Note: the PDK is modified. The flow below ran on IHP SG13G2 with a modified .lib file, in which the cells' delays, pin capacitances and power were randomly rescaled. The results are therefore not those of the original IHP SG13G2. The other PDK files (.lef, .gds, wire RC) are unchanged.

### src/rtl/window_scheduler.sv
// window_scheduler: frame-level controller between the window-position
// generator and a bank of NUM_ENG classifier engines.
//
// On start, pulls hop coordinates over a valid/ready stream, dispatches each
// window round-robin to an idle engine, retires engine results round-robin
// and forwards the coordinates of positive windows on a single-entry
// detection stream. frame_done pulses once all windows are classified and
// every detection has been delivered.
//
// Ports:
//   clk, rst                 clock, synchronous active-high reset
//   start                    frame start pulse (ignored outside IDLE)
//   busy                     high while not IDLE
//   frame_done               one-cycle pulse at end of frame
//   hop_valid/hop_ready      hop coordinate stream, x_hop/y_hop payload
//   eng_start[NUM_ENG]       one-cycle start pulse per engine
//   eng_x/eng_y              per-engine window origin, slice i for engine i
//   res_valid/res_detect     per-engine result, held until res_ack
//   res_ack[NUM_ENG]         same-cycle result acknowledge
//   det_valid/det_ready      detection stream, det_x/det_y payload
//   det_count                (WIN_SCHED_STATS_EN only) positives this frame
//
// Optional feature macro: WIN_SCHED_STATS_EN adds the det_count output.

module window_scheduler #(
    parameter int unsigned IMG_WIDTH  = 41,
    parameter int unsigned IMG_HEIGHT = 50,
    parameter int unsigned SWEEP_X    = 24,
    parameter int unsigned SWEEP_Y    = 24,
    parameter int unsigned NUM_ENG    = 4,
    localparam int unsigned W_X   = $clog2(IMG_WIDTH),
    localparam int unsigned W_Y   = $clog2(IMG_HEIGHT),
    localparam int unsigned TOTAL = (IMG_WIDTH - SWEEP_X) * (IMG_HEIGHT - SWEEP_Y),
    localparam int unsigned W_CNT = $clog2(TOTAL + 1)
) (
    input  logic                   clk,
    input  logic                   rst,
    input  logic                   start,
    output logic                   busy,
    output logic                   frame_done,
    input  logic                   hop_valid,
    output logic                   hop_ready,
    input  logic [W_X-1:0]         x_hop,
    input  logic [W_Y-1:0]         y_hop,
    output logic [NUM_ENG-1:0]     eng_start,
    output logic [NUM_ENG*W_X-1:0] eng_x,
    output logic [NUM_ENG*W_Y-1:0] eng_y,
    input  logic [NUM_ENG-1:0]     res_valid,
    input  logic [NUM_ENG-1:0]     res_detect,
    output logic [NUM_ENG-1:0]     res_ack,
    output logic                   det_valid,
    input  logic                   det_ready,
    output logic [W_X-1:0]         det_x,
`ifdef WIN_SCHED_STATS_EN
    output logic [W_Y-1:0]         det_y,
    output logic [W_CNT-1:0]       det_count
`else
    output logic [W_Y-1:0]         det_y
`endif
);

    localparam int unsigned W_PTR = (NUM_ENG > 1) ? $clog2(NUM_ENG) : 1;

    typedef enum logic [1:0] {
        S_IDLE,
        S_RUN,
        S_DRAIN,
        S_DONE
    } state_t;

    state_t             state;
    state_t             state_nxt;
    logic [NUM_ENG-1:0] eng_busy;
    logic [W_PTR-1:0]   disp_ptr;
    logic [W_PTR-1:0]   ret_ptr;
    logic [W_CNT-1:0]   issued;
    logic [W_X-1:0]     win_x [NUM_ENG];
    logic [W_Y-1:0]     win_y [NUM_ENG];

    logic               grant_any;
    logic [W_PTR-1:0]   grant_idx;
    logic               ret_any;
    logic [W_PTR-1:0]   ret_idx;
    logic               ret_accept;
    logic               ret_positive;
    logic               hop_fire;
    logic               det_pop;

    // Modulo-NUM_ENG pointer add; NUM_ENG need not be a power of two.
    function automatic logic [W_PTR-1:0] ptr_add(input logic [W_PTR-1:0] base,
                                                 input logic [W_PTR-1:0] off);
        logic [W_PTR:0] sum;
        sum = {1'b0, base} + {1'b0, off};
        if (sum >= (W_PTR+1)'(NUM_ENG)) begin
            sum = sum - (W_PTR+1)'(NUM_ENG);
        end
        return sum[W_PTR-1:0];
    endfunction

    // First idle engine at or after the dispatch pointer.
    always_comb begin : dispatch_select
        logic [W_PTR-1:0] idx;
        grant_any = 1'b0;
        grant_idx = '0;
        idx       = '0;
        for (int unsigned k = 0; k < NUM_ENG; k++) begin
            idx = ptr_add(disp_ptr, W_PTR'(k));
            if (!grant_any && !eng_busy[idx]) begin
                grant_any = 1'b1;
                grant_idx = idx;
            end
        end
    end

    // First busy engine with a pending result at or after the retire pointer.
    always_comb begin : retire_select
        logic [W_PTR-1:0] idx;
        ret_any = 1'b0;
        ret_idx = '0;
        idx     = '0;
        for (int unsigned k = 0; k < NUM_ENG; k++) begin
            idx = ptr_add(ret_ptr, W_PTR'(k));
            if (!ret_any && eng_busy[idx] && res_valid[idx]) begin
                ret_any = 1'b1;
                ret_idx = idx;
            end
        end
    end

    assign det_pop      = det_valid && det_ready;
    // A positive result may only retire when the det slot is free or draining now.
    assign ret_accept   = ret_any && (!res_detect[ret_idx] || !det_valid || det_pop);
    assign ret_positive = ret_accept && res_detect[ret_idx];
    assign hop_fire     = hop_valid && hop_ready;

    always_comb begin : ack_decode
        res_ack = '0;
        if (ret_accept) begin
            res_ack[ret_idx] = 1'b1;
        end
    end

    // FSM next state and stream-ready.
    always_comb begin : fsm_comb
        state_nxt = state;
        hop_ready = 1'b0;
        unique case (state)
            S_IDLE: begin
                if (start) begin
                    state_nxt = S_RUN;
                end
            end
            S_RUN: begin
                hop_ready = grant_any && (issued < W_CNT'(TOTAL));
                if (issued == W_CNT'(TOTAL)) begin
                    state_nxt = S_DRAIN;
                end
            end
            S_DRAIN: begin
                if ((eng_busy == '0) && !det_valid) begin
                    state_nxt = S_DONE;
                end
            end
            S_DONE: begin
                state_nxt = S_IDLE;
            end
            default: begin
                state_nxt = S_IDLE;
            end
        endcase
    end

    // State, dispatch, retire and detection registers.
    always_ff @(posedge clk) begin : main_regs
        if (rst) begin
            state      <= S_IDLE;
            busy       <= 1'b0;
            frame_done <= 1'b0;
            eng_busy   <= '0;
            disp_ptr   <= '0;
            ret_ptr    <= '0;
            issued     <= '0;
            eng_start  <= '0;
            det_valid  <= 1'b0;
            det_x      <= '0;
            det_y      <= '0;
            for (int unsigned i = 0; i < NUM_ENG; i++) begin
                win_x[i] <= '0;
                win_y[i] <= '0;
            end
        end else begin
            state      <= state_nxt;
            busy       <= (state_nxt != S_IDLE);
            frame_done <= (state_nxt == S_DONE);
            eng_start  <= '0;

            if ((state == S_IDLE) && start) begin
                issued <= '0;
            end

            if (hop_fire) begin
                eng_busy[grant_idx]  <= 1'b1;
                eng_start[grant_idx] <= 1'b1;
                win_x[grant_idx]     <= x_hop;
                win_y[grant_idx]     <= y_hop;
                disp_ptr             <= ptr_add(grant_idx, W_PTR'(1));
                issued               <= issued + W_CNT'(1);
            end

            // grant_idx is never busy and ret_idx always is, so they never collide.
            if (ret_accept) begin
                eng_busy[ret_idx] <= 1'b0;
                ret_ptr           <= ptr_add(ret_idx, W_PTR'(1));
            end

            if (ret_positive) begin
                det_valid <= 1'b1;
                det_x     <= win_x[ret_idx];
                det_y     <= win_y[ret_idx];
            end else if (det_pop) begin
                det_valid <= 1'b0;
            end
        end
    end

    // Expose the latched windows as flat per-engine slices.
    for (genvar g = 0; g < NUM_ENG; g++) begin : g_eng_out
        assign eng_x[g*W_X +: W_X] = win_x[g];
        assign eng_y[g*W_Y +: W_Y] = win_y[g];
    end

`ifdef WIN_SCHED_STATS_EN
    // Positive results accepted since the last start; holds after frame_done.
    always_ff @(posedge clk) begin : stats_regs
        if (rst) begin
            det_count <= '0;
        end else if ((state == S_IDLE) && start) begin
            det_count <= '0;
        end else if (ret_positive) begin
            det_count <= det_count + W_CNT'(1);
        end
    end
`endif

endmodule

### config.mk
export PLATFORM = ihp-sg13g2
export DESIGN_NAME = window_scheduler
export DESIGN_NICKNAME = d
export VERILOG_FILES = /design/src/rtl/window_scheduler.sv
export SDC_FILE = /design/constraint.sdc
export NUM_CORES = 1
export LEC_CHECK = 0
export BUFFER_PORTS_ARGS = -buffer_cell sg13g2_buf_1
export CELL_PAD_IN_SITES_DETAIL_PLACEMENT = 1
export CELL_PAD_IN_SITES_GLOBAL_PLACEMENT = 1
export CORE_AREA = 20 20 159 162
export DETAILED_ROUTE_END_ITERATION = 16
export DIE_AREA = 0 0 179 182
export LIB_FILES = /design/modified/sg13g2_stdcell_typ_1p20V_25C.lib
export PLACE_DENSITY = 0.92
export SETUP_SLACK_MARGIN = 0.5
export SLEW_MARGIN = 0
export SYNTH_ARGS = -nofsm -noshare
export SYNTH_HDL_FRONTEND = slang
export SYNTH_SLANG_ARGS = --single-unit
### constraint.sdc
create_clock -name clk -period 1.39 [get_ports clk]
set_input_delay 0.278 -clock clk [delete_from_list [all_inputs] [get_ports clk]]
set_output_delay 0.278 -clock clk [all_outputs]
set_load 0.005 [all_outputs]
### ihp-sg13g2_excerpts/config.mk
# From ihp-sg13g2/config.mk (excerpt)
# A value set with ?= is a default, which the design's own settings replace.
export DONT_USE_CELLS += \
sg13g2_lgcp_1 \
sg13g2_sighold \
sg13g2_slgcp_1 \
sg13g2_dfrbp_2
export MIN_ROUTING_LAYER    ?= Metal2
export MAX_ROUTING_LAYER    ?= Metal5
### ihp-sg13g2_excerpts/tech.lef
# From ihp-sg13g2/lef/sg13g2_tech.lef (excerpt)
LAYER Metal1
  TYPE ROUTING ;
  DIRECTION HORIZONTAL ;
  PITCH 0.42 ;
  WIDTH 0.16 ;
END Metal1
LAYER Metal2
  TYPE ROUTING ;
  DIRECTION VERTICAL ;
  PITCH 0.48 ;
  WIDTH 0.20 ;
END Metal2
LAYER Metal3
  TYPE ROUTING ;
  DIRECTION HORIZONTAL ;
  PITCH 0.42 ;
  WIDTH 0.20 ;
END Metal3
LAYER Metal4
  TYPE ROUTING ;
  DIRECTION VERTICAL ;
  PITCH 0.48 ;
  WIDTH 0.20 ;
END Metal4
LAYER Metal5
  TYPE ROUTING ;
  DIRECTION HORIZONTAL ;
  PITCH 0.42 ;
  WIDTH 0.20 ;
END Metal5
# From ihp-sg13g2/lef/sg13g2_stdcell.lef (excerpt)
SITE CoreSite
  CLASS CORE ;
  SIZE 0.48 BY 3.78 ;
END CoreSite
### ihp-sg13g2_excerpts/setRC.tcl
# From ihp-sg13g2/setRC.tcl (excerpt)
# kohm/um and pF/um, for estimates until the routed wires are extracted.
set_layer_rc -layer Metal2 -resistance 2.53519E-03 -capacitance 1.69121E-04
set_layer_rc -layer Metal3 -resistance 1.54329E-03 -capacitance 1.82832E-04
set_layer_rc -layer Metal4 -resistance 6.31424E-04 -capacitance 1.66454E-04
set_layer_rc -layer Metal5 -resistance 6.84051E-04 -capacitance 8.57431E-05
set_wire_rc -signal -resistance 2.07259E-03 -capacitance 1.73072E-04
set_wire_rc -clock -resistance 2.48603E-03 -capacitance 1.44812E-04
### ihp-sg13g2_excerpts/modified/cells.lib
/* modified .lib: these are not the original PDK's values */
/* An excerpt, not the whole library; the values are the modified ones that the flow read. It holds,
   for a selection of cell families, the type with the most instances after synthesis of the first
   run. It also covers part of the worst setup path after layout of the first run. Delay tables are
   given for some arcs of that path, cut to the rows and columns near its slews and loads. Where
   several tables fit an arc's edges, the slowest sets its delay; tables that set no delay on this
   path are left out. Further tables are examples, with their first few index points only. Other
   cells, attributes and tables are omitted. */
/* /design/modified/sg13g2_stdcell_typ_1p20V_25C.lib (modified) */
library (sg13g2_stdcell_typ_1p20V_25C) {
  delay_model : table_lookup;
  capacitive_load_unit (1,pf);
  leakage_power_unit : "1pW";
  time_unit : "1ns";
  voltage_unit : "1V";
  nom_voltage : 1.2;
  power_lut_template (POWER_7x7ds1) {
    variable_1 : input_transition_time;
    variable_2 : total_output_net_capacitance;
  }
  lu_table_template (TIMING_DELAY_7x7ds1) {
    variable_1 : input_net_transition;
    variable_2 : total_output_net_capacitance;
  }
  power_lut_template (passive_POWER_7x1ds1) {
    variable_1 : input_transition_time;
  }
  cell (sg13g2_a21oi_1) {
    area : 9.072;
    cell_leakage_power : 103.029;
    pin (Y) {
      direction : "output";
      function : "!((A1*A2)+B1)";
      max_capacitance : 0.3;
    }
    pin (A1) {
      direction : "input";
      capacitance : 0.00367698;
    }
    pin (A2) {
      direction : "input";
      capacitance : 0.00372038;
    }
    pin (B1) {
      direction : "input";
      capacitance : 0.00351151;
    }
  }
  cell (sg13g2_a22oi_1) {
    area : 10.8486;
    pin (Y) {
      direction : "output";
      function : "!((A1*A2)+(B1*B2))";
      max_capacitance : 0.3;
      timing () {
        related_pin : "B2";
        timing_sense : negative_unate;
        timing_type : combinational;
        when : "(A1 * !A2)";
        cell_rise (TIMING_DELAY_7x7ds1) {
          index_1 ("0.0186, 0.0966");
          index_2 ("0.001, 0.0234");
          values ( \
            "0.0425228, 0.157724", \
            "0.0667449, 0.188488" \
          );
        }
      }
    }
    pin (A1) {
      direction : "input";
      capacitance : 0.0037864;
    }
    pin (A2) {
      direction : "input";
      capacitance : 0.00377674;
    }
    pin (B1) {
      direction : "input";
      capacitance : 0.0037062;
    }
    pin (B2) {
      direction : "input";
      capacitance : 0.00367878;
    }
  }
  cell (sg13g2_and2_1) {
    area : 9.072;
    cell_leakage_power : 187.15;
    pin (X) {
      direction : "output";
      function : "(A*B)";
      max_capacitance : 0.3;
      timing () {
        related_pin : "B";
        timing_sense : positive_unate;
        timing_type : combinational;
        cell_rise (TIMING_DELAY_7x7ds1) {
          index_1 ("0.0966, 0.174");
          index_2 ("0.001, 0.0234");
          values ( \
            "0.0875325, 0.147416", \
            "0.10566, 0.166573" \
          );
        }
      }
    }
    pin (A) {
      direction : "input";
      capacitance : 0.00358501;
    }
    pin (B) {
      direction : "input";
      capacitance : 0.00357593;
    }
  }
  cell (sg13g2_and2_2) {
    area : 10.8864;
    pin (X) {
      direction : "output";
      function : "(A*B)";
      max_capacitance : 0.6;
      timing () {
        related_pin : "A";
        timing_sense : positive_unate;
        timing_type : combinational;
        cell_fall (TIMING_DELAY_7x7ds1) {
          index_1 ("0.0186, 0.0966, 0.174");
          index_2 ("0.001, 0.0468");
          values ( \
            "0.0599594, 0.115065", \
            "0.0927699, 0.148783", \
            "0.11528, 0.17305" \
          );
        }
      }
    }
    pin (A) {
      direction : "input";
      capacitance : 0.00357948;
    }
    pin (B) {
      direction : "input";
      capacitance : 0.00360004;
    }
  }
  cell (sg13g2_buf_1) {
    area : 7.2576;
    cell_leakage_power : 133.484;
    pin (X) {
      direction : "output";
      function : "A";
      max_capacitance : 0.3;
      timing () {
        related_pin : "A";
        timing_sense : positive_unate;
        timing_type : combinational;
        cell_fall (TIMING_DELAY_7x7ds1) {
          index_1 ("0.0186, 0.0966");
          index_2 ("0.001, 0.0234, 0.039");
          values ( \
            "0.0368888, 0.0755237, 0.0999418", \
            "0.0598369, 0.0994952, 0.123959" \
          );
        }
      }
    }
    pin (A) {
      direction : "input";
      capacitance : 0.00312348;
    }
  }
  cell (sg13g2_dfrbpq_1) {
    area : 48.9888;
    cell_leakage_power : 357.361;
    pin (Q) {
      direction : "output";
      function : "IQ";
      max_capacitance : 0.3;
    }
    pin (CLK) {
      direction : "input";
      capacitance : 0.00373907;
      internal_power () {
        rise_power (passive_POWER_7x1ds1) {
          index_1 ("0.0186, 0.0966, 0.174");
          values ( \
            "0.0134771, 0.0130058, 0.013038" \
          );
        }
      }
    }
    pin (D) {
      direction : "input";
      capacitance : 0.00191649;
    }
    pin (RESET_B) {
      direction : "input";
      capacitance : 0.00686699;
    }
    ff (IQ,IQN) {
      clear : "RESET_B'";
      clocked_on : "CLK";
      next_state : "D";
    }
  }
  cell (sg13g2_dfrbpq_2) {
    area : 50.8032;
    pin (Q) {
      direction : "output";
      function : "IQ";
      max_capacitance : 0.6;
      timing () {
        related_pin : "CLK";
        timing_sense : non_unate;
        timing_type : rising_edge;
        cell_fall (TIMING_DELAY_7x7ds1) {
          index_1 ("0.0186, 0.0966");
          index_2 ("0.001, 0.0468");
          values ( \
            "0.0917378, 0.126043", \
            "0.112405, 0.146671" \
          );
        }
      }
    }
    pin (CLK) {
      direction : "input";
      capacitance : 0.00375173;
    }
    pin (D) {
      direction : "input";
      capacitance : 0.00192143;
    }
    pin (RESET_B) {
      direction : "input";
      capacitance : 0.00692647;
    }
    ff (IQ,IQN) {
      clear : "RESET_B'";
      clocked_on : "CLK";
      next_state : "D";
    }
  }
  cell (sg13g2_inv_1) {
    area : 5.4432;
    cell_leakage_power : 50.4026;
    pin (Y) {
      direction : "output";
      function : "!(A)";
      max_capacitance : 0.3;
      timing () {
        related_pin : "A";
        timing_sense : negative_unate;
        timing_type : combinational;
        cell_rise (TIMING_DELAY_7x7ds1) {
          index_1 ("0.0186, 0.0966, 0.174");
          index_2 ("0.001, 0.0234, 0.039");
          values ( \
            "0.0176856, 0.0730113, 0.110198", \
            "0.0342567, 0.109546, 0.148214", \
            "0.042535, 0.138486, 0.181664" \
          );
        }
      }
    }
    pin (A) {
      direction : "input";
      capacitance : 0.00369901;
    }
  }
  cell (sg13g2_mux2_1) {
    area : 18.144;
    cell_leakage_power : 174.901;
    pin (X) {
      direction : "output";
      function : "(!S*A0)+(S*A1)";
      max_capacitance : 0.3;
      timing () {
        related_pin : "A0";
        timing_sense : positive_unate;
        timing_type : combinational;
        cell_rise (TIMING_DELAY_7x7ds1) {
          index_1 ("0.0186, 0.0966, 0.174");
          index_2 ("0.001, 0.0234");
          values ( \
            "0.0513233, 0.0972002", \
            "0.0743939, 0.120487", \
            "0.0900933, 0.136767" \
          );
        }
      }
      internal_power () {
        related_pin : "S";
        rise_power (POWER_7x7ds1) {
          index_1 ("0.0186, 0.0966, 0.174");
          index_2 ("0.001, 0.0234");
          values ( \
            "0.00825986, 0.00860621", \
            "0.00817674, 0.00850552", \
            "0.00814835, 0.0084127" \
          );
        }
      }
    }
    pin (A0) {
      direction : "input";
      capacitance : 0.00361472;
    }
    pin (A1) {
      direction : "input";
      capacitance : 0.00374999;
    }
    pin (S) {
      direction : "input";
      capacitance : 0.0065654;
    }
  }
  cell (sg13g2_nand2_1) {
    area : 7.2576;
    cell_leakage_power : 102.369;
    pin (Y) {
      direction : "output";
      function : "!(A*B)";
      max_capacitance : 0.3;
    }
    pin (A) {
      direction : "input";
      capacitance : 0.00303023;
    }
    pin (B) {
      direction : "input";
      capacitance : 0.00312703;
    }
  }
  cell (sg13g2_nand3_1) {
    area : 9.072;
    pin (Y) {
      direction : "output";
      function : "!(A*B*C)";
      max_capacitance : 0.3;
      timing () {
        related_pin : "A";
        timing_sense : negative_unate;
        timing_type : combinational;
        cell_fall (TIMING_DELAY_7x7ds1) {
          index_1 ("0.0966, 0.174, 0.3294");
          index_2 ("0.001, 0.0234");
          values ( \
            "0.0479002, 0.149786", \
            "0.0590869, 0.174107", \
            "0.0746207, 0.214733" \
          );
        }
      }
    }
    pin (A) {
      direction : "input";
      capacitance : 0.00302376;
    }
    pin (B) {
      direction : "input";
      capacitance : 0.00315996;
    }
    pin (C) {
      direction : "input";
      capacitance : 0.00312813;
    }
  }
  cell (sg13g2_nor2b_1) {
    area : 9.072;
    cell_leakage_power : 195.387;
    pin (Y) {
      direction : "output";
      function : "!(A+!B_N)";
      max_capacitance : 0.3;
      internal_power () {
        related_pin : "B_N";
        rise_power (POWER_7x7ds1) {
          index_1 ("0.0186, 0.0966, 0.174");
          index_2 ("0.001, 0.0234");
          values ( \
            "0.0044095, 0.00457853", \
            "0.00430881, 0.00452517", \
            "0.00427511, 0.00447384" \
          );
        }
      }
    }
    pin (A) {
      direction : "input";
      capacitance : 0.00292348;
    }
    pin (B_N) {
      direction : "input";
      capacitance : 0.00226593;
    }
  }
  cell (sg13g2_nor3_2) {
    area : 16.3296;
    pin (Y) {
      direction : "output";
      function : "!(A+B+C)";
      max_capacitance : 0.6;
      timing () {
        related_pin : "A";
        timing_sense : negative_unate;
        timing_type : combinational;
        cell_rise (TIMING_DELAY_7x7ds1) {
          index_1 ("0.0966, 0.174");
          index_2 ("0.001, 0.0468, 0.078");
          values ( \
            "0.0844525, 0.268665, 0.391319", \
            "0.0976998, 0.288011, 0.4107" \
          );
        }
      }
    }
    pin (A) {
      direction : "input";
      capacitance : 0.00575969;
    }
    pin (B) {
      direction : "input";
      capacitance : 0.0057518;
    }
    pin (C) {
      direction : "input";
      capacitance : 0.00557185;
    }
  }
  cell (sg13g2_o21ai_1) {
    area : 9.072;
    cell_leakage_power : 151.968;
    pin (Y) {
      direction : "output";
      function : "!((A1+A2)*B1)";
      max_capacitance : 0.3;
      timing () {
        related_pin : "A1";
        timing_sense : negative_unate;
        timing_type : combinational;
        cell_rise (TIMING_DELAY_7x7ds1) {
          index_1 ("0.0186, 0.0966, 0.174");
          index_2 ("0.001, 0.0234, 0.039");
          values ( \
            "0.0494627, 0.165484, 0.244928", \
            "0.0705577, 0.189464, 0.269117", \
            "0.0842742, 0.209986, 0.289931" \
          );
        }
      }
    }
    pin (A1) {
      direction : "input";
      capacitance : 0.00354013;
    }
    pin (A2) {
      direction : "input";
      capacitance : 0.00350763;
    }
    pin (B1) {
      direction : "input";
      capacitance : 0.00337011;
    }
  }
  cell (sg13g2_or4_1) {
    area : 14.5152;
    cell_leakage_power : 90.5996;
    pin (X) {
      direction : "output";
      function : "(A+B+C+D)";
      max_capacitance : 0.3;
      timing () {
        related_pin : "A";
        timing_sense : positive_unate;
        timing_type : combinational;
        cell_rise (TIMING_DELAY_7x7ds1) {
          index_1 ("0.0186, 0.0966, 0.174");
          index_2 ("0.001, 0.0234, 0.039");
          values ( \
            "0.05404, 0.109753, 0.145101", \
            "0.088504, 0.144094, 0.179454", \
            "0.112319, 0.168898, 0.204129" \
          );
        }
      }
    }
    pin (A) {
      direction : "input";
      capacitance : 0.00261373;
    }
    pin (B) {
      direction : "input";
      capacitance : 0.00252212;
    }
    pin (C) {
      direction : "input";
      capacitance : 0.00248903;
    }
    pin (D) {
      direction : "input";
      capacitance : 0.00240611;
    }
  }
  cell (sg13g2_tiehi) {
    area : 7.2576;
    cell_leakage_power : 60.9694;
    pin (L_HI) {
      direction : "output";
      function : "1";
    }
  }
  cell (sg13g2_xnor2_1) {
    area : 14.5152;
    cell_leakage_power : 274.621;
    pin (Y) {
      direction : "output";
      function : "!(A^B)";
      max_capacitance : 0.3;
      timing () {
        related_pin : "A";
        timing_sense : non_unate;
        timing_type : combinational;
        cell_rise (TIMING_DELAY_7x7ds1) {
          index_1 ("0.0186, 0.0966, 0.174");
          index_2 ("0.001, 0.0234");
          values ( \
            "0.0359014, 0.123034", \
            "0.0540789, 0.144265", \
            "0.0653712, 0.162602" \
          );
        }
      }
    }
    pin (A) {
      direction : "input";
      capacitance : 0.00674615;
    }
    pin (B) {
      direction : "input";
      capacitance : 0.00610597;
    }
  }
}
# results with the modified .lib
# Word-level counts from Yosys, hierarchy flattened
# Memory sizes are Yosys's and may differ from the RTL's. A register that Yosys moved wholly into a read port is not among the register bits.
# Index checks and enable logic that the tools add are counted.
# totals
regBits	26
mem_bits_rw	48
in_bits	25
output_inout_bits	72
elab_cells	181
n_memories	2
# classes
addsub	19
n_lt_le_gt_ge	23
n_eq_ne	5
mux	80
bitwise	4
reduce_logical	39
# mem_list
name	depth	word_bits	read_ports	rd_clocked_by_memory_dff	wr	line_no	source
win_x	4	6	5	1	4	77	logic [W_X-1:0] win_x [NUM_ENG];
win_y	4	6	5	1	4	78	logic [W_Y-1:0] win_y [NUM_ENG];
# op_table
cell	n
2-bit two-way mux	23
1-bit two-way mux	33
2-bit by 3-bit less-than comparator with 1-bit output (second input constant)	10
1-bit binary-select mux with 2-bit select	13
3-bit >= comparator (second input constant)	8
2-bit by 1-bit subtractor with 2-bit output (second input constant)	10
1-bit logical AND	19
9-bit two-way mux	2
4-bit two-way mux	4
2-bit by 1-bit adder with 3-bit output (second input constant)	4
2-bit by 2-bit adder with 3-bit output (second input constant)	4
6-bit two-way mux	2
6-bit OR reduction	2
1-bit logical NOT	10
9-bit by 1-bit adder with 9-bit output (second input constant)	1
9-bit equality test (second input constant)	1
9-bit less-than comparator (second input constant)	1
2-bit case mux with 4 select lines	1
2-bit equality test (second input constant)	3
2-bit by 3-bit >= comparator with 1-bit output (second input constant)	2
2-bit nonzero test	3
4-bit bitwise AND	1
1-bit demux with 2-bit select	2
2-bit by 1-bit >= comparator with 1-bit output (second input constant)	2
other kinds (8)	9

# Longest topological paths before layout
# Gate-level depths: netlist of the first run.
# depth
word_depth	26
depth_mapped	10
ltp_nobuf	7

# Worst setup path before layout of the first run
# Ideal clock, no wire load.
# synth_timing
path_kind	input -> output
start	in res_valid[0]
end	out res_ack[1]
t_arrival_ns	0.938
t_required_ns	1.112
path_slack_ns	0.174
path_stages	6
path_buffers	1
path_cell_list	and2_2 -> a22oi_1 -> nand3_1 -> buf_1 -> nor3_2 -> and2_1
# synth_between
elab_chain_cells	23
elab_cells_between_ends	38
classes_between	order compare (2); mux (21); reduce/logical (15)
# synth_rtl
element	line_no	source
from (decl)	48	input logic [NUM_ENG-1:0] res_valid,
parallel branches: the longest is 22 deep, another holds 1-bit binary-select mux with 2-bit select	-	
4-bit two-way mux *	138	if (ret_accept) begin
to (decl)	50	output logic [NUM_ENG-1:0] res_ack,
# Mark *: on every way between the ends. The select of a mux whose other input is x is not followed.

# Final worst setup path of the first run
# layout_timing
start	reg eng_busy[2]
end	out res_ack[3]
# layout_between
elab_chain_cells	23
elab_cells_between_ends	38
classes_between	order compare (2); mux (21); reduce/logical (15)
# layout_rtl
element	line_no	source
from (decl)	73	logic [NUM_ENG-1:0] eng_busy;
from (signal assigned)	179	eng_busy <= '0;
from (signal, indexed assignment)	202	eng_busy[grant_idx] <= 1'b1;
from (signal, indexed assignment)	212	eng_busy[ret_idx] <= 1'b0;
parallel branches: the longest is 22 deep, another holds 1-bit binary-select mux with 2-bit select	-	
4-bit two-way mux *	138	
# Marks and branches as above.

# The excerpt's cells in the synthesized netlist of the first run
# synth_cells_by_type
cell_type	n	total_area_um2
dfrbpq_1	86	4213.0
nor2b_1	65	589.7
mux2_1	49	889.1
inv_1	37	201.4
o21ai_1	27	244.9
buf_1	22	159.7
a21oi_1	20	181.4
nand2_1	17	123.4
nand3_1	14	127.0
or4_1	12	174.2
and2_1	10	90.7
a22oi_1	6	65.1
xnor2_1	2	29.0
nor3_2	1	16.3
and2_2	1	10.9
tiehi	1	7.3
other types (17)	97	1349.9
total	467	8473.0

# Worst setup path after layout of the first run, arc by arc
# Extracted parasitics: loads include the wires, and delays are computed at the effective capacitance, not at the whole load.
# layout_launch
path_kind	register -> output
launch_clk_at_ns	0.2416
# layout_path_arcs
cell_type	pins	edges	input_wire_delay_ns	input_transition_ns	output_load_pF	arc_delay_ns
dfrbpq_2	CLK -> Q	rise -> fall	0.0000	0.0226	0.0328	0.1163
and2_2	A -> X	fall -> fall	0.0006	0.0347	0.0196	0.0890
buf_1	A -> X	fall -> fall	0.0002	0.0382	0.0042	0.0482
buf_1	A -> X	fall -> fall	0.0000	0.0164	0.0073	0.0470
a22oi_1	B2 -> Y	fall -> rise	0.0001	0.0221	0.0172	0.1269
nand3_1	A -> Y	rise -> fall	0.0003	0.1526	0.0209	0.1545
nor3_2	A -> Y	fall -> rise	0.0003	0.1421	0.0200	0.1698
and2_1	B -> X	rise -> rise	0.0004	0.1414	0.0059	0.1112
buf_2	A -> X	rise -> rise	0.0000	0.0335	0.0085	0.0523
# layout_capture
t_arrival_ns	1.1590
t_required_ns	1.1120
path_slack_ns	-0.0470

# results with the modified .lib
==> results of run 1 <==
## kinds of logic (layout without fill, tap and decap cells)
| kind of cell | count (synthesis) | count (layout) | synth area share [%] |
|---|---|---|---|
| and+or+nand+nor | 181 | 181 | 20.2 |
| DFF | 86 | 86 | 49.7 |
| AOI/OAI and AO/OA | 68 | 68 | 8.28 |
| buffers and inverters | 68 | 284 | 5.46 |
| muxes | 61 | 61 | 15.9 |
| xor gates and xnor gates | 2 | 2 | 0.343 |
| other | 1 | 86 | 0.0857 |
## layout by cell type, fill, tap and decap left out, drive strengths merged, types with 7 or more instances in the layout
cell    count
mux2       49
o21ai      27
nand3      14
tiehi      86
nand2      17
mux4       12
inv        47
nor2b      65
or4        12
nor3       11
buf       237
nor2       21
nand2b      7
a221oi     10
and2       11
nand3b      7
a21oi      21
dfrbpq     86
## per-layer routing
layer	vias to the layer above	share of wire [%]	track usage, %
Metal3	344	39	15.0
Metal2	2556	52	30.2
Metal4	2	9.3	0.640
Metal5	-	0.18	0
Metal1	2212	-	-
## worst max-delay path: stages, from the launching register on
cell      delay, ps
dfrbpq_2        120
and2_2           90
buf_1            50
buf_1            50
a22oi_1         130
nand3_1         150
nor3_2          170
and2_1          110
buf_2            50
## what timing repair did
action	in CTS	in global routing
setup buffers	58	21
setup endpoints to repair	86	88
gates resized for setup	63	54
pin swaps	33	18
## registers in the layout, indices dropped and copies added, names as in the netlist
name and flops:
busy 1, det_valid 1, det_x 6, det_y 6, disp_ptr 2, eng_busy 4, eng_start 4, frame_done 1
issued 9, ret_ptr 2, state 2, win_x 24, win_y 24
## metrics by stage
step                      setup slack, ps  cell area [sq um]  TNS, ps  utilization (%)
after floorplan                       191               9170        0                -
after global placement               77.3               9910        0             52.5
after detailed placement             14.4               9910        0             52.5
after CTS                            74.4              11500        0             60.7
after global routing                 -132              12000     -761             63.5
final                               -47.0              12000     -150             63.5
## layout make-up
| cell class | count | area, sq um |
|---|---|---|
| fill | 1244 | 6890 |
| sequential | 86 | 4220 |
| multi-input combinational | 312 | 3980 |
| timing repair buffer | 220 | 2160 |
| clock buffer | 17 | 749 |
| tie | 86 | 624 |
| inverter | 37 | 203 |
| clock inverter | 10 | 54.4 |
## power groups by stage
stage	combinational, uW	sequential [uW]	clock (uW)
3_3_place_gp	352	4230	0
2_1_floorplan	263	4220	0
6_report	601	4210	3330
4_1_cts	460	4200	3240
5_1_grt	628	4210	3440
3_5_place_dp	366	4230	0
## how the worst max path moves through the flow
| stage | start | end | slack [ps] | depth (start not counted) |
|---|---|---|---|---|
| 2_1_floorplan | res_valid[2] | res_ack[1] | 190 | 6 |
| 3_3_place_gp | res_valid[2] | res_ack[1] | 80 | 8 |
| 3_5_place_dp | res_valid[2] | det_x[0]$_SDFFE_PP0P_ | 10 | 10 |
| 4_1_cts | eng_busy[0]$_SDFF_PP0_ | res_ack[1] | 70 | 8 |
| 5_1_grt | eng_busy[0]$_SDFF_PP0_ | res_ack[1] | -130 | 9 |
| 6_report | eng_busy[2]$_SDFF_PP0_ | res_ack[3] | -50 | 8 |
==> results.md, run 1 <==
* Run status: finished with violations
* Failing checks: max-fanout violations, negative setup slack
* Reg power frac at 51.7%
* Yosys warning count at 1
* CTS Buf Count at 17
* Gp weighted congestion at about 0.53
* Routed via count at 5114
* Post-layout power at 8140 uW
* Synth Cell Area at approximately 0.0085 sq mm
* Max-fanout violation count at 1
* ANT cells at 0
* Fin crit share at 103%
* Reg clk slew, reported paths at 20 ps
* Synth unique cells at 33
* Worst relative slew slack at between 80% and 90%
* Cells after Synth at 467
* CP endpoint kind: output pin
* Final setup violation count at 6
* Area Growth Syn to Fin at 41.5%
* Reg-to-reg startpoint: eng_busy[0]$_SDFF_PP0_
* Tap Count at 0
* Min-delay src: issued[3]$_SDFFE_PP0P_
* Worst Hold Path EP: issued[3]$_SDFFE_PP0P_
* Longest Clk Path Bufs at 2
* Number of vias per cell at 6.66
* Clock root cell: buf_8
* DR WL Metal4 at 2.82 mm
* Number of global-route vias before repair at 4880
* Internal Pwr Total at between 6000 and 7000 uW
* Skew-Pair Late Insertion Delay at 240 ps
* Area contributors post-synth: dfrbpq_1, mux2_1, nor2b_1
* Net Switching at 1500 uW
* Core region area at approximately 0.019 sq mm
* WL/cell at around 39 um
* Static Leak at roughly 0.43 uW
* Hold-fix buffers, CTS at 0
* Routed WL at between 30 and 40 mm
* Die Ht at around 180 um
* All-layer global routing usage at 11.0%
* Placed wire-length estimate at 16.2 mm
* Final cell count without fillers at 768
* Reg2reg setup slack at -20 ps
* Reg-to-reg endpoint: det_x[3]$_SDFFE_PP0P_
* Cell row count at 36
* Cells after DPL at 662
* Wl on Metal2 at 15.7 mm
* Port Buffers at 96
* VDD IR max at 15.6 mV
* Area leader, netlist: dfrbpq_1
* First-pass GRT wire length at 39.5 mm
* Most frequent cells after synthesis: dfrbpq_1, nor2b_1, mux2_1
* Clock power frac at 40.9%
* Min-Delay Path Depth at 1
* Clock sinks at between 80 and 90
* Most frequent cell after synthesis: dfrbpq_1
* Iter 0 DRT Violations at around 430
* Final hold violations at 0
* PwrDens at ~680 mW/mm^2
* Initial antenna violation count at 0
* Min Tclk post-route at 1440 ps
* R2R depth at 20
* Ys flop type: dfrbpq_1
* Crit-path max FO at 4
* Global route total overflow at 0
* H-tree Lvls at 4
* Initial DRT Pass Iterations at 4
* Switch share at 18.4%
* Hold Slack at between 150 and 200 ps
* Sequential cell area fraction in the yosys report at 49.7%
* I/O pins at 97
* Worst EP arrival at ~1200 ps
* Startpoint Class: register
* Hold crit path type: reg -> reg
* Die Width at 179 um
* Max Clock Freq at 0.696 GHz
* RSZ-0062 raised after global routing: true
* Share of layout cells above drive strength 1 at 16.8%
* Worst slew pin tran at 306 ps
* Routed Antenna Nets at 0
* #FFs+latches synth at 86
* Required time of the critical path at 1110 ps
* Syn avg cell area at around 18 sq um
* Max Cap Violations at 0
* Setup Crit Path Kind: reg -> out
* Post-synth top area share at 49.7%
* Die ar. at around 0.033 sq mm
* Largest net degree at the start of global routing at 17
* Metal3 routed WL at between 10 and 15 mm
* Setup Skew at approximately 20 ps
* CTS tree: built
* Starting density of the core at 44.9%
* Setup WS post-layout at -47.0 ps
* Logic gate share of total power at under 10%
* Fin nets at 785
* Number of remaining DRC errors at 0
* Max Slew Vio Count at 0
Note: power is estimated with default switching activity, not from simulation.
==> inputs of run 2 (changes only) <==
--- a/config.mk
+++ b/config.mk
@@ -9,6 +9,7 @@
 export CELL_PAD_IN_SITES_DETAIL_PLACEMENT = 1
 export CELL_PAD_IN_SITES_GLOBAL_PLACEMENT = 1
 export CORE_AREA = 20 20 159 162
+export CTS_BUF_LIST = sg13g2_buf_16
 export DETAILED_ROUTE_END_ITERATION = 16
 export DIE_AREA = 0 0 179 182
 export LIB_FILES = /design/modified/sg13g2_stdcell_typ_1p20V_25C.lib
# results with the modified .lib
==> run 2 against run 1 <==
The run still ends with max-fanout violations, negative setup slack unresolved; global-route usage rose by 0.47 points; first-iteration DRC count rose by 4.4%; highest routed layer unchanged; routed wire length rose by 4.4%; critical path type is now in -> reg.
==> results.md, run 2 (synthesis results as in run 1) <==
* Slowest CP cell: a221oi_1
* DR WL Metal4 at 3.58 mm
* ANT cells at 0
* Startpoint Class: primary input
* All-layer global routing usage at around 12%
* Largest net degree at the start of global routing at 17
* CP endpoint kind: register
* Static Leak at 0.424 uW
* Max-fanout violation count at 1
* First-pass GRT wire length at approximately 41 mm
* Max Cap Violations at 0
* CP Cell Sequence: buf_16, nand3_1, buf_1, nand3_1, buf_2, buf_2, a22oi_1, buf_1, buf_2, a221oi_1, nor2_1, a221oi_1
* Final cell count without fillers at 782
* Wl on Metal2 at 16.1 mm
* Skew-Pair Late Insertion Delay at 180 ps
* Number of buffers and inverters on the critical path at 6
* Cell row count at 36
* Setup Crit Path Kind: in -> reg
* Die ar. at 0.0326 sq mm
* Longest Clk Path Bufs at 2
* Worst EP arrival at 1540 ps
* Pre-CTS WS at 14.4 ps
* Number of remaining DRC errors at 0
* PwrDens at between 600 and 700 mW/mm^2
* Failing checks: max-fanout violations, negative setup slack
* VDD IR max at 15.2 mV
* CTS tree: built
* Crit-path max FO at 3
* Reg clk slew, reported paths at 20 ps
* Area Growth Syn to Fin at 45.8%
* Routed Antenna Nets at 0
* Share of layout cells above drive strength 1 at 18.4%
* Most frequent cells in the layout: buf_1, tiehi, dfrbpq_1
* WL/cell at approximately 40 um
* Hold-fix buffers, CTS at 0
* H-tree Lvls at 4
* Largest delay share family, worst path: compound AO/OA/AOI/OAI gates
* Final setup violation count at 10
* Max Slew Vio Count at 0
* Worst slew pin tran at ~340 ps
* Min Tclk post-route at around 1400 ps
* Global route total overflow at 0
* Hold crit path type: reg -> reg
* Run status: finished with violations
* Setup WS post-layout at -58.8 ps
* Gp weighted congestion at 0.534
* Number of vias per cell at 6.72
* Most common cell after layout, fill and taps aside: buf_1
* Crit path top cell by count: buf_2
* Core region area at 0.0189 sq mm
* Worst relative slew slack at 86.5%
* RSZ-0062 raised after global routing: true
* Metal3 routed WL at between 10 and 15 mm
* Routed via count at roughly 5.3k
* Placed wire-length estimate at 16.2 mm
* Required time of the critical path at 1480 ps
* Iter 0 DRT Violations at 451
* Cells after DPL at 662
* Starting density of the core at ~45%
* Final hold violations at 0
* Routed WL at around 32 mm
* Fin nets at 799
* CTS Buf Count at 17
* I/O pins at 97
* Fin crit share at 104%
* Port Buffers at 96
* Number of global-route vias before repair at 4938
* Die Ht at 182 um
* Die Width at 179 um
* Setup Skew at 26.9 ps
* Initial DRT Pass Iterations at 5
* Max Clock Freq at 0.690 GHz
* Largest regs: win_x (24), win_y (24), issued (9)
* Initial antenna violation count at 0
* Clock root cell: buf_16
* CP peak stage delay at around 280 ps
* Clock sinks at 86
* Tap Count at 0
-- run 2: worst paths after layout --
check / from / endpoint / slack (ps) / cells past startpoint
setup / recovery: res_valid[0] / ret_ptr[1]$_SDFFE_PP0P_ / -60 / 12
hold / removal: issued[3]$_SDFFE_PP0P_ / issued[3]$_SDFFE_PP0P_ / 200 / 1
setup reg to reg: eng_busy[0]$_SDFF_PP0_ / ret_ptr[1]$_SDFFE_PP0P_ / -40 / 11
hold reg to reg: issued[3]$_SDFFE_PP0P_ / issued[3]$_SDFFE_PP0P_ / 200 / 1
-- run 2: repair_timing --
item,in CTS,in global routing
endpoints found under the setup margin,86,89
pin swaps,36,31
setup buffers,57,36
gates resized for setup,70,76
-- run 2: routing by layer --
metal	up-vias	global-route usage, %	part of all wire, %
Metal4	6	1.57	11
Metal3	395	14.9	37
Metal5	-	0	0.13
Metal2	2614	31.4	51
Metal1	2243	-	-
-- run 2: area by class of cell --
cell class | count | area (sq um)
clock buffers | 17 | 771
clock inverters | 10 | 54.4
fillers | 1204 | 6520
inverters | 37 | 216
multi-input cells | 312 | 3960
flip-flops and latches | 86 | 4220
tie cells | 86 | 624
repair buffers | 234 | 2500
-- run 2: through the flow --
stage | hold WS, ps | setup TNS, ps | instance area, sq um | utilization, % | power (uW)
after floorplan | 166 | 0 | 9170 | - | 4480
after global placement | 176 | 0 | 9910 | 52.5 | 4580
after detailed placement | 183 | 0 | 9910 | 52.5 | 4600
after CTS | 188 | 0 | 11500 | 61.1 | 7980
after global routing | 207 | -1020 | 12400 | 65.4 | 8360
final | 199 | -218 | 12400 | 65.4 | 8230
-- run 2: report_power, final --
group / internal [uW] / switching [uW] / total [uW]
clock: 2240 / 1110 / 3360
combinational: 328 / 331 / 660
sequential: 4180 / 36.2 / 4210
==> inputs of run 3 (changes only) <==
--- a/config.mk
+++ b/config.mk
@@ -8,12 +8,13 @@
 export BUFFER_PORTS_ARGS = -buffer_cell sg13g2_buf_1
 export CELL_PAD_IN_SITES_DETAIL_PLACEMENT = 1
 export CELL_PAD_IN_SITES_GLOBAL_PLACEMENT = 1
-export CORE_AREA = 20 20 159 162
+export CORE_AREA = 20 20 186 139
 export CTS_BUF_LIST = sg13g2_buf_16
 export DETAILED_ROUTE_END_ITERATION = 16
-export DIE_AREA = 0 0 179 182
+export DIE_AREA = 0 0 206 159
 export LIB_FILES = /design/modified/sg13g2_stdcell_typ_1p20V_25C.lib
-export PLACE_DENSITY = 0.92
+export PLACE_DENSITY = 0.93
+export RECOVER_POWER = 50
 export SETUP_SLACK_MARGIN = 0.5
 export SLEW_MARGIN = 0
 export SYNTH_ARGS = -nofsm -noshare
# results with the modified .lib
==> run 3 against run 2 <==
The run ends with max-fanout violations unresolved; via count fell by 5.1%; sequential power barely moved; first-iteration DRC count up 31%; register-to-register slack improved by 140 ps; fmax up 10%; setup slack gained 130 ps; sequential cell count did not move; global-route usage is 0.91 points lower; non-clock buffer count is 14 lower; routed wire length down 7.8%; combinational power is 8.0% lower; critical endpoint is now res_ack[0]; largest power group unchanged.
==> results.md, run 3 (synthesis results as in run 1) <==
* Share of layout cells above drive strength 1 at about 16%
* Run status: finished with violations
* CP endpoint kind: output pin
* Static Leak at 0.426 uW
* Startpoint Class: primary input
* Gp weighted congestion at about 0.55
* Max Slew Vio Count at 0
* Metal3 routed WL at 11.8 mm
* Area Growth Syn to Fin at 42.9%
* Worst relative slew slack at between 80% and 90%
* Die Ht at 159 um
* First-pass GRT wire length at 38.2 mm
* I/O pins at 97
* CP Cell Sequence: buf_16, nand3b_1, buf_1, and3_1, a22oi_1, a21oi_2, nor3_1, buf_1
* Hold Slack at about 200 ps
* Clock power frac at 40.8%
* Min-delay src: issued[3]$_SDFFE_PP0P_
* Initial DRT Pass Iterations at 5
* Largest regs: win_x (24), win_y (24), issued (9)
* Placed wire-length estimate at 16.6 mm
* CP startpoint: res_valid[2]
* Failing checks: max-fanout violations
* Core region area at 0.0188 sq mm
* Fin nets at 785
* Final hold violations at 0
* Fin crit share at between 90% and 100%
* Setup Skew at 30.9 ps
* Reg power frac at 51.7%
* VDD IR max at 5.85 mV
* Skew-Pair Late Insertion Delay at 180 ps
* RSZ-0062 raised after global routing: true
* Net Switching at approximately 1400 uW
* CP peak stage delay at 160 ps
* Max-fanout violation count at 1
* Final cell count without fillers at 768
* All-layer global routing usage at 10.6%
* CTS tree: built
* Slowest CP cell: a22oi_1
* Logic gate share of total power at 7.5%
* Crit-path max FO at 3
* Reg clk slew, reported paths at 20 ps
* Iter 0 DRT Violations at between 500 and 600
* Port Buffers at 96
* Starting density of the core at around 45%
* Largest net degree at the start of global routing at 17
* Min Tclk post-route at 1310 ps
* Final setup violation count at 0
* Switch share at roughly 18%
* Setup Crit Path Kind: in -> out
* WL/cell at between 30 and 40 um
* Clock sinks at 86
* Die Width at 206 um
* Initial antenna violation count at 0
* Clock root cell: buf_16
* Required time of the critical path at 1110 ps
* Cells after DPL at ~660
* Hold crit path type: reg -> reg
* Routed via count at between 4k and 5k
* Tap Count at 0
* Most common cell after layout, fill and taps aside: buf_1
* Max Cap Violations at 0
* Global route total overflow at 0
* ANT cells at 0
* Filler instances at 1199
* Number of remaining DRC errors at 0
* Routed Antenna Nets at 0
* Cell row count at 30
* Routed WL at 29.2 mm
* Die ar. at around 0.033 sq mm
* H-tree Lvls at 4
* Wl on Metal2 at between 10 and 15 mm
* Number of global-route vias before repair at 4910
* Worst slew pin tran at 264 ps
* PwrDens at 672 mW/mm^2
* Reg-to-reg startpoint: eng_busy[2]$_SDFF_PP0_
* Most frequent cells in the layout: buf_1, tiehi, dfrbpq_1
* Number of vias per cell at 6.50
* Longest Clk Path Bufs at 2
* Internal Pwr Total at 6710 uW
* Worst EP arrival at 1040 ps
* Hold-fix buffers, CTS at 0
* Crit path top cell by count: buf_1
* DR WL Metal4 at 2.36 mm
* CTS Buf Count at 17
* Max Clock Freq at 0.761 GHz
## run 3: final cells by class
class                      instances  area [sq um]  share of cell area, %
tie                               86           624                   5.16
clock inverter                    10          54.4                  0.450
clock buffer                      17           771                   6.37
sequential                        86          4220                   34.9
timing repair buffer             220          2300                   19.0
inverter                          37           210                   1.74
multi-input combinational        312          3930                   32.4
## run 3: per-stage QoR
| stage | cell area (sq um) | setup TNS, ps | power [uW] | setup WS, ps | utilization (%) |
|---|---|---|---|---|---|
| CTS | 11700 | 0 | 7980 | 120 | 62.0 |
| global placement | 9910 | 0 | 4580 | 69.4 | 52.8 |
| floorplan | 9170 | 0 | 4480 | 191 | - |
| global route | 12100 | -150 | 8280 | -41.8 | 64.5 |
| detailed placement | 9910 | 0 | 4600 | 0.292 | 52.8 |
| finish | 12100 | 0 | 8140 | 75.1 | 64.5 |
## run 3: metal layers
metal / GRT usage, % / up-vias / part of all wire [%]
Metal5: 0 / - / 0.21
Metal4: 0.283 / 14 / 8.1
Metal2: 27.7 / 2443 / 51
Metal3: 15.7 / 316 / 41
Metal1: - / 2219 / -
## run 3: power groups by stage
stage	Combinational (uW)	Clock [uW]	Sequential, uW
finish	607	3320	4210
global route	636	3440	4210
CTS	487	3290	4210
detailed placement	369	0	4230
global placement	353	0	4230
floorplan	263	0	4220
## run 3: worst max-delay path: cells and delay by family
family | cells | cell delay, ps
buffers and inverters | 3 | 190
AND/OR/NAND/NOR | 3 | 300
AO/OA/AOI/OAI | 2 | 270
## run 3: what timing repair did
action                                  CTS  global route
endpoints found under the setup margin   87            90
gates cloned                              0             0
pin swaps                                39            24
hold endpoints to repair                  0             0
gates resized for setup                  85            44
setup buffers                            63            17
## run 3: path summary, 6_finish.rpt
check | slack [ps] | endpoint | depth (start not counted)
worst min-delay path | 200 | issued[3]$_SDFFE_PP0P_ | 1
worst max register to register | 100 | ret_ptr[1]$_SDFFE_PP0P_ | 11
worst max-delay path | 80 | res_ack[0] | 8
worst min register to register | 200 | issued[3]$_SDFFE_PP0P_ | 1
